==> src/rtl/cpu_pkg.sv <==
// ------------------------------------------------------------------
// Package : cpu_pkg
// Desc    : Shared widths, opcode fields and prefetch state encoding.
// Rev     : 1.0 - initial release
// ------------------------------------------------------------------
`default_nettype none

package cpu_pkg;

  localparam int WIDTH    = 32;
  localparam int ADDRSIZE = 12;

  localparam int          OPC_MSB = 31;
  localparam int          OPC_LSB = 28;
  localparam logic [3:0]  OP_HLT  = 4'b1001;

  typedef enum logic [1:0] {
    ST_IDLE  = 2'd0,
    ST_REQ   = 2'd1,
    ST_DRAIN = 2'd2,
    ST_HALT  = 2'd3
  } pf_state_e;

endpackage

`default_nettype wire

==> src/rtl/ins_fifo.sv <==
// ------------------------------------------------------------------
// Module : ins_fifo
// Desc   : Synchronous FIFO with a registered head stage and flush.
// Rev    : 1.0 - initial release
// ------------------------------------------------------------------
`default_nettype none

module ins_fifo #(
  parameter int DW    = 44,
  parameter int DEPTH = 4,
  parameter int LW    = $clog2(DEPTH) + 1
) (
  input  logic          clk,
  input  logic          rst,
  input  logic          push_i,
  input  logic          pop_i,
  input  logic          clear_i,
  input  logic [DW-1:0] din_i,
  output logic          head_valid_o,
  output logic [DW-1:0] head_o,
  output logic [LW-1:0] level_o
);

  localparam int PW = $clog2(DEPTH);

  logic [DW-1:0] mem_q [DEPTH];
  logic [PW-1:0] wr_q, rd_q;
  logic [LW-1:0] level_q;
  logic          head_valid_q;
  logic [DW-1:0] head_q;
  logic [LW-1:0] mem_cnt_d;
  logic          load_d;

  // level counts the head slot too; entries still in the array feed the head
  assign mem_cnt_d = level_q - LW'(head_valid_q);
  assign load_d    = (mem_cnt_d != '0) && (!head_valid_q || pop_i);

  always_ff @(posedge clk) begin
    if (push_i && !clear_i) begin
      mem_q[wr_q] <= din_i;
    end
  end

  always_ff @(posedge clk) begin
    if (rst) begin
      wr_q         <= '0;
      rd_q         <= '0;
      level_q      <= '0;
      head_valid_q <= 1'b0;
      head_q       <= '0;
    end else if (clear_i) begin
      wr_q         <= '0;
      rd_q         <= '0;
      level_q      <= '0;
      head_valid_q <= 1'b0;
    end else begin
      if (push_i) begin
        wr_q <= wr_q + PW'(1);
      end
      if (load_d) begin
        head_q       <= mem_q[rd_q];
        rd_q         <= rd_q + PW'(1);
        head_valid_q <= 1'b1;
      end else if (pop_i) begin
        head_valid_q <= 1'b0;
      end
      level_q <= level_q + LW'(push_i) - LW'(pop_i);
    end
  end

  assign head_valid_o = head_valid_q;
  assign head_o       = head_q;
  assign level_o      = level_q;

endmodule

`default_nettype wire

==> src/rtl/instruction_prefetch_unit.sv <==
// ------------------------------------------------------------------
// Module : instruction_prefetch_unit
// Desc   : Fetch PC, memory request FSM and instruction buffer.
//          Optional HLT stop compiled in with IPU_HALT_STOP_EN.
// Rev    : 1.0 - initial release
// ------------------------------------------------------------------
`default_nettype none

module instruction_prefetch_unit
  import cpu_pkg::*;
#(
  parameter int WIDTH    = cpu_pkg::WIDTH,
  parameter int ADDRSIZE = cpu_pkg::ADDRSIZE,
  parameter int DEPTH    = 4,
  parameter int RESET_PC = 0
) (
  input  logic                   clk,
  input  logic                   rst,
  output logic                   imem_req,
  output logic [ADDRSIZE-1:0]    imem_addr,
  input  logic                   imem_ack,
  input  logic [WIDTH-1:0]       imem_rdata,
  output logic                   ins_valid,
  output logic [WIDTH-1:0]       ins_data,
  output logic [ADDRSIZE-1:0]    ins_pc,
  input  logic                   ins_ready,
  input  logic                   redirect,
  input  logic [ADDRSIZE-1:0]    redirect_pc,
  output logic [$clog2(DEPTH):0] fifo_level
);

  localparam int LW = $clog2(DEPTH) + 1;

  pf_state_e             state_q;
  logic                  req_q;
  logic [ADDRSIZE-1:0]   addr_q, pc_q, pc_inc_d;
  logic                  pop_d, push_d;
  logic [LW-1:0]         level_d, lvl_pop_d, lvl_after_d;
  logic [ADDRSIZE+WIDTH-1:0] head_d;

  // redirect outranks both buffer ports; acks in DRAIN are simply dropped
  assign pop_d       = ins_valid && ins_ready && !redirect;
  assign push_d      = (state_q == ST_REQ) && imem_ack && !redirect;
  assign lvl_pop_d   = level_d - LW'(pop_d);
  assign lvl_after_d = lvl_pop_d + LW'(push_d);
  assign pc_inc_d    = pc_q + ADDRSIZE'(1);

`ifdef IPU_HALT_STOP_EN
  logic is_hlt_d;
  assign is_hlt_d = (imem_rdata[OPC_MSB:OPC_LSB] == OP_HLT);
`endif

  always_ff @(posedge clk) begin
    if (rst) begin
      state_q <= ST_IDLE;
      req_q   <= 1'b0;
      addr_q  <= '0;
      pc_q    <= ADDRSIZE'(RESET_PC);
    end else begin
      case (state_q)
        ST_IDLE: begin
          if (redirect) begin
            pc_q    <= redirect_pc;
            addr_q  <= redirect_pc;
            req_q   <= 1'b1;
            state_q <= ST_REQ;
          end else if (lvl_pop_d < LW'(DEPTH)) begin
            addr_q  <= pc_q;
            req_q   <= 1'b1;
            state_q <= ST_REQ;
          end
        end
        ST_REQ: begin
          if (redirect) begin
            pc_q <= redirect_pc;
            if (imem_ack) addr_q  <= redirect_pc;
            else          state_q <= ST_DRAIN;
          end else if (imem_ack) begin
            pc_q <= pc_inc_d;
`ifdef IPU_HALT_STOP_EN
            if (is_hlt_d) begin
              req_q   <= 1'b0;
              state_q <= ST_HALT;
            end else
`endif
            if (lvl_after_d < LW'(DEPTH)) begin
              addr_q <= pc_inc_d;
            end else begin
              req_q   <= 1'b0;
              state_q <= ST_IDLE;
            end
          end
        end
        ST_DRAIN: begin
          if (redirect) pc_q <= redirect_pc;
          if (imem_ack) begin
            addr_q  <= redirect ? redirect_pc : pc_q;
            state_q <= ST_REQ;
          end
        end
`ifdef IPU_HALT_STOP_EN
        ST_HALT: begin
          if (redirect) begin
            pc_q    <= redirect_pc;
            addr_q  <= redirect_pc;
            req_q   <= 1'b1;
            state_q <= ST_REQ;
          end
        end
`endif
        default: begin
          req_q   <= 1'b0;
          state_q <= ST_IDLE;
        end
      endcase
    end
  end

  ins_fifo #(
    .DW    (ADDRSIZE + WIDTH),
    .DEPTH (DEPTH),
    .LW    (LW)
  ) u_fifo (
    .clk          (clk),
    .rst          (rst),
    .push_i       (push_d),
    .pop_i        (pop_d),
    .clear_i      (redirect),
    .din_i        ({pc_q, imem_rdata}),
    .head_valid_o (ins_valid),
    .head_o       (head_d),
    .level_o      (level_d)
  );

  assign imem_req   = req_q;
  assign imem_addr  = addr_q;
  assign ins_pc     = head_d[ADDRSIZE+WIDTH-1:WIDTH];
  assign ins_data   = head_d[WIDTH-1:0];
  assign fifo_level = level_d;

endmodule

`default_nettype wire

==> config.mk <==
export PLATFORM = asap7
export DESIGN_NAME = instruction_prefetch_unit
export DESIGN_NICKNAME = d
export VERILOG_FILES = /design/src/rtl/cpu_pkg.sv /design/src/rtl/ins_fifo.sv /design/src/rtl/instruction_prefetch_unit.sv
export SDC_FILE = /design/constraint.sdc
export NUM_CORES = 1
export LEC_CHECK = 0
export BUFFER_PORTS_ARGS = -buffer_cell BUFx2_ASAP7_75t_R
export CAP_MARGIN = 20
export CELL_PAD_IN_SITES_DETAIL_PLACEMENT = 0
export CELL_PAD_IN_SITES_GLOBAL_PLACEMENT = 1
export CORE_ASPECT_RATIO = 1.4
export CORE_MARGIN = 2
export CORE_UTILIZATION = 51
export CORNER = BC
export CTS_CLUSTER_DIAMETER = 30
export CTS_CLUSTER_SIZE = 28
export DETAILED_ROUTE_END_ITERATION = 12
export PLACE_DENSITY_LB_ADDON = 0.2
export SLEW_MARGIN = 5
export SYNTH_ARGS = -nofsm -noshare
export SYNTH_HDL_FRONTEND = slang
export SYNTH_HIERARCHICAL = 1
export SYNTH_MINIMUM_KEEP_SIZE = 0
export SYNTH_SLANG_ARGS = --single-unit
export TNS_END_PERCENT = 50
==> constraint.sdc <==
# times in ps, capacitances in fF
create_clock -name clk -period 510 [get_ports clk]
set_input_delay 25.5 -clock clk [delete_from_list [all_inputs] [get_ports clk]]
set_output_delay 25.5 -clock clk [all_outputs]
set_load 3 [all_outputs]
==> results of run 1 <==
[power breakdown]
part | internal (mW) | switching [mW]
sequential | 0.916 | 0.0784
clock | 0.223 | 0.267
combinational | 0.269 | 0.191
[final timing paths]
kind,startpoint,endpoint,slack [ps],depth (start not counted)
max,state_q[0]$_SDFFE_PP0P_,u_fifo/mem_q[2][23]$_DFFE_PP_,148,9
min,rst,pc_q[2]$_SDFFE_PP0P_,-2,2
min reg2reg,imem_addr[4]$_SDFFE_PP0P_,imem_addr[4]$_SDFFE_PP0P_,43,2
max reg2reg,state_q[0]$_SDFFE_PP0P_,u_fifo/mem_q[2][23]$_DFFE_PP_,148,9
[synthesized netlist by cell type, types with 24 or more instances]
library cell,number
AND4x1,48
AO21x1,218
AOI21x1,48
BUFx2,61
BUFx3,24
DFFHQNx1,255
INVx1,171
NAND2x1,104
NOR2x1,140
OA211x2,63
OA21x2,97
OR3x1,27
[layer usage]
layer	up-vias	global-route usage [%]	share of wire (%)
M7	-	0	0
M6	0	0	0
M5	0	1.20	1.9
M4	58	1.81	6.7
M3	453	17.9	51
M2	6394	18.6	40
M1	4838	-	-
[flip-flops by register name, indices dropped and copies added, names as in the netlist]
register / count
imem_addr: 12
imem_req: 1
pc_q: 12
state_q: 2
u_fifo/head_o: 44
u_fifo/head_valid_o: 1
u_fifo/level_o: 3
u_fifo/mem_q: 176
u_fifo/rd_q: 2
u_fifo/wr_q: 2
[cell families after synthesis]
family | synth area share [%]
adder cells (fa/ha/maj) | 0.117
AO/OA/AOI/OAI | 26.5
XOR/XNOR | 0.836
buffers and inverters | 10.1
flip-flops | 42.6
AND/OR/NAND/NOR | 19.8
[cell usage in the layout (no fill, tap or decap), types with 27 or more instances in the layout]
cell	instances
AND4x1	46
AO21x1	218
OA211x2	63
NOR2x1	140
INVx1	171
OR3x1	27
DFFHQNx1	254
OA21x2	97
AOI21x1	48
NAND2x1	104
BUFx2	203
[worst max-delay path, stage by stage, from the launching register on]
cell and delay, ps:
DFFHQNx1 36, BUFx3 27, INVx1 28, AND3x1 33
AND2x2 31, BUFx3 44, AND3x2 42, BUFx3 51
NOR2x1 16, AO21x2 21
[through the flow]
stage | setup slack [ps] | cell area [µm²] | power (mW)
3_3_place_gp | 161 | 179 | 1.46
2_1_floorplan | 249 | 174 | 1.41
6_report | 148 | 191 | 1.94
5_1_grt | 138 | 191 | 2.00
4_1_cts | 157 | 190 | 1.95
3_5_place_dp | 154 | 179 | 1.47
[cell type report]
| class | count | area (µm²) | share of cell area [%] |
|---|---|---|---|
| flip-flops and latches | 255 | 74.4 | 39.0 |
| clock buffers | 16 | 3.95 | 2.07 |
| well taps | 160 | 4.67 | 2.45 |
| multi-input cells | 852 | 82.5 | 43.3 |
| clock inverters | 2 | 0.700 | 0.367 |
| inverters | 175 | 7.71 | 4.05 |
| repair buffers | 218 | 16.7 | 8.75 |
==> metrics.md, run 1 <==
| Metric | Value |
|---|---|
| Status | finished, violations left |
| Failing checks | negative hold slack |
| Ys async rst share | 0% |
| Final hold violation count | 1 |
| Global-route usage over all layers | 8.23% |
| #FFs+latches synth | approximately 260 |
| Core area | 336 µm² |
| DRC errors left | 0 |
| Slew margin rel. | between 30% and 40% |
| Worst hold path type | in2reg |
| Average size of a mapped cell | 0.126 µm² |
| YS warnings | 33 |
| Die Ht | 25.9 µm |
| Crit path required time | 569 ps |
| Number of antenna diodes | 0 |
| H-tree Lvls | 1 |
| Post-CTS Setup Bufs | 0 |
| Grt ovf | 0 |
| Slew Limit Fails | 0 |
| WHS | -2.50 ps |
| Biggest area consumer among synthesized cells | DFFHQNx1 |
| CP Data Arrival Time | 421 ps |
| Pin count of the biggest net entering global routing | 50 |
| Leakage power | 124 nW |
| Crit path kind | reg2reg |
| CTS Buf Count | 13 |
| Top-area cell type share of the netlist area | 42.6% |
| Crit path capture type | register |
| Period minus WS final | 362 ps |
| CTS root buf | BUFx8 |
| Cts hold-fix bufs | 86 |
| PortBufs | around 110 |
| Worst Tran Pin Value | 223 ps |
| WL M4 | ~240 µm |
| VDD IR-drop max | 4980 µV |
| Ports | 110 |
| First-pass GRT wire length | 5620 µm |
| Inst Count DP | 1569 |
| CTS max path bufs | 3 |
| Syn Nets | ~1.4k |
| RD Place Congestion | between 0.5 and 0.6 |
| Area contributors post-synth | DFFHQNx1 43%, AO21x1 11%, NOR2x1 7.0%, OA21x2 5.7%, NAND2x1 5.2% |
| M2 wire length | 1440 µm |
| Syn Std Cell Area | 174 µm² |
| CTS sink count | 255 |
| Layout Cells excl Fill | roughly 1.7k |
| Worst setup SP type | register |
| Cell Pwr Density | between 10000 and 15000 nW/µm² |
| Via count | between 10k and 15k |
| Distinct cells, synth | 37 |
| Maximum clock rate | 2770 MHz |
| CP max FO | 46 |
| Register area share after synthesis | 42.6% |
| DRT Pass-1 Iters | 4 |
| DRT iter0 DRCs | 266 |
| Initial Utilization | ~52% |
| Proportion of layout cells with a drive suffix above 1 | 30.8% |
| Fillers | 1794 |
| Final WL | 3570 µm |
| Worst-Skew Late Latency | around 66 ps |
| Routed M3 length | around 1800 µm |
| Skew final | slightly below 9 ps |
| Fin util | 56.7% |
| Via density | 7.00 |
| PostCTS Resize Cnt | 0 |
| Area Growth Syn to Fin | 9.25% |
| CTS tree | built |
| Final net count | 1565 |
| Unrepaired setup endpoints after global routing | false |
| TNS Setup | 0 ps |
| DIE WIDTH | 19.6 µm |
| Dpl hpwl | 2300 µm |
| Final ANT Viol Nets | 0 |
| Post-synth top flop | DFFHQNx1 |
| Final setup fails | 0 |
| Post-Syn Instances | 1390 |
| Vias in the first global route | 10.9k |
| Avg WL per Cell | between 2 and 2.5 µm |
| Max_cap viols | 0 |
| Worst-path clk slew | between 15 and 20 ps |
| Die area | ~500 µm² |
| Post-route clock period utilization | 70.9% |
| Std cell rows | 80 |
(Power assumes the default switching activity.)
==> inputs of run 2 (changes only) <==
Settings changed: CORE_UTILIZATION 51 to 43.
Clock period 510 ps to 290 ps, I/O delays scaled along.
==> metrics.md, run 2 (same netlist as run 1, synthesis figures left out) <==
| Metric | Value |
|---|---|
| Status | complete, no violations |
| Slew Limit Fails | 0 |
| Register share of total power | 50.5% |
| Footprint of the multi-input gates | about 83 µm² |
| Critical Path Slowest Stage Cell | DFFHQNx1 |
| Fillers | 2147 |
| CTS tree | built |
| Sw Share | between 20% and 30% |
| Die Ht | 27.8 µm |
| Placement Cell Area | approximately 180 µm² |
| Largest delay share family, worst path | compound AO/OA/AOI/OAI gates |
| Max_cap viols | 0 |
| Worst hold path type | in2reg |
| Design area | just under 200 µm² |
| Final net count | roughly 1.6k |
| Ports | 110 |
| Clk pwr share | 24.9% |
| R2r endpoint | u_fifo/head_o[17]$_SDFFE_PP0P_ |
| First-pass GRT wire length | 5870 µm |
| Std cell rows | 87 |
| PortBufs | around 110 |
| Via density | 6.77 |
| Core area | approximately 400 µm² |
| Final setup fails | 0 |
| Slew margin rel. | 63.3% |
| Leakage power | 130 nW |
| Vias in the first global route | 11.3k |
| Worst-path clk slew | 25 ps |
| Total internal power | 2.51 mW |
| Net Switching | 951 µW |
| RD Place Congestion | 0.535 |
| R2R Path Start | u_fifo/head_valid_o$_SDFFE_PP0P_ |
| Max FFs per register | 176 |
| Crit path kind | reg2reg |
| Dpl hpwl | 2380 µm |
| CP Data Arrival Time | 326 ps |
| Worst setup SP type | register |
| Final ANT Viol Nets | 0 |
| CTS Buf Count | 13 |
| Pre-CTS setup slack | 39.4 ps |
| Largest Register | u_fifo/mem_q |
| Number of antenna diodes | 0 |
| Cell Pwr Density | 17600 nW/µm² |
| R2r setup slk | about 17 ps |
| Crit path capture type | register |
| Max incr delay on CP | 51 ps |
| CTS sink count | 255 |
| Post-CTS Setup Bufs | 0 |
| Worst Tran Pin Value | ~120 ps |
| Global-route usage over all layers | 7.59% |
| Post-route clock period utilization | 94.0% |
| Die area | 585 µm² |
| Worst setup margin | about 17 ps |
| DRT iter0 DRCs | roughly 260 |
| Commonest cells after routing, fill and taps aside | 260 x BUFx2, 254 x DFFHQNx1, 218 x AO21x1, 171 x INVx1, 140 x NOR2x1 |
| Worst-Skew Late Latency | 66 ps |
| CP startpoint | u_fifo/head_valid_o$_SDFFE_PP0P_ |
| Area Growth Syn to Fin | 12.8% |
| Grt ovf | 0 |
| Maximum clock rate | 3670 MHz |
| Period minus WS final | 273 ps |
| Unrepaired setup endpoints after global routing | false |
| Number of cells on the critical path | 8 |
| WHS | between 1 and 1.5 ps |
| Crit path required time | 344 ps |
| Most common cell after layout, fill and taps aside | BUFx2 |
| Skew final | slightly below 7 ps |
| CTS max path bufs | 3 |
| Register Area | 74.4 µm² |
| Worst-path cell chain | INVx2 > NAND2x1 > NOR2x1 > INVx1 > AO221x2 > BUFx24 > AOI21x1 > OA21x2 |
| DRC errors left | 0 |
| Avg WL per Cell | ~2.1 µm |
| H-tree Lvls | 1 |
| CP endpoint | u_fifo/head_o[17]$_SDFFE_PP0P_ |
| DRT Pass-1 Iters | 3 |
| Final WL | about 3700 µm |
| DIE WIDTH | 21.0 µm |
| CP max FO | 46 |
| Pin count of the biggest net entering global routing | 50 |
| Worst r2r path cells | 8 |
| CTS root buf | BUFx8 |
| TNS Setup | 0 ps |
| Comb power frac | between 20% and 30% |
| VDD IR-drop max | between 5000 and 6000 µV |
| Initial Utilization | 43.8% |
| Proportion of layout cells with a drive suffix above 1 | 33.9% |
| Via count | 11.9k |
| Final hold violation count | 0 |
| Worst path bufs/invs | 3 |
==> run 2: metrics by stage <==
step                      std cells  util (%)  power, mW
final                          1763      49.4       3.46
after global routing           1763      49.4       3.56
after CTS                      1762      49.4       3.48
after detailed placement       1597      45.6       2.58
after global placement         1597      45.6       2.57
after floorplan                1390         -       2.48
==> run 2: timing repair <==
item | CTS | global route
endpoints found under the hold margin | 148 | 1
hold buffers | 147 | 1
resized for setup | 0 | 0
==> run 2: final cells by class <==
| cell class | instances | area share, % |
|---|---|---|
| Tap cell | 174 | 2.58 |
| Sequential cell | 255 | 37.8 |
| Inverter | 175 | 3.92 |
| Clock buffer | 16 | 2.01 |
| Timing Repair Buffer | 289 | 11.4 |
| Clock inverter | 2 | 0.355 |
| Multi-Input combinational cell | 852 | 41.9 |
==> run 2: power groups by stage <==
stage / combinational, mW / clock, mW / sequential [mW]
floorplan: 0.689 / 0 / 1.79
global placement: 0.778 / 0 / 1.80
detailed placement: 0.780 / 0 / 1.80
CTS: 0.856 / 0.876 / 1.75
global route: 0.896 / 0.908 / 1.76
finish: 0.852 / 0.863 / 1.75
==> run 2: worst min-delay path by stage <==
stage | start | end | depth (start not counted)
after floorplan | imem_rdata[0] | u_fifo/mem_q[2][0]$_DFFE_PP_ | 1
after global placement | imem_rdata[31] | u_fifo/mem_q[1][31]$_DFFE_PP_ | 2
after detailed placement | imem_rdata[31] | u_fifo/mem_q[1][31]$_DFFE_PP_ | 2
after CTS | imem_rdata[20] | u_fifo/mem_q[0][20]$_DFFE_PP_ | 5
after global routing | imem_rdata[28] | u_fifo/mem_q[0][28]$_DFFE_PP_ | 5
final | imem_rdata[15] | u_fifo/mem_q[2][15]$_DFFE_PP_ | 5
==> run 2: tightest hold or removal path: stages <==
cell	delay, ps
BUFx2	10
BUFx2	12
BUFx2	12
BUFx2	15
AO21x1	16
==> run 2: routing by layer <==
metal	part of all wire [%]	track usage (%)	wire, µm
M2	41	17.4	1540
M3	50	16.3	1880
M4	6.5	1.62	243
M5	1.8	1.16	66
M6	0	0	0
M7	0	0	0
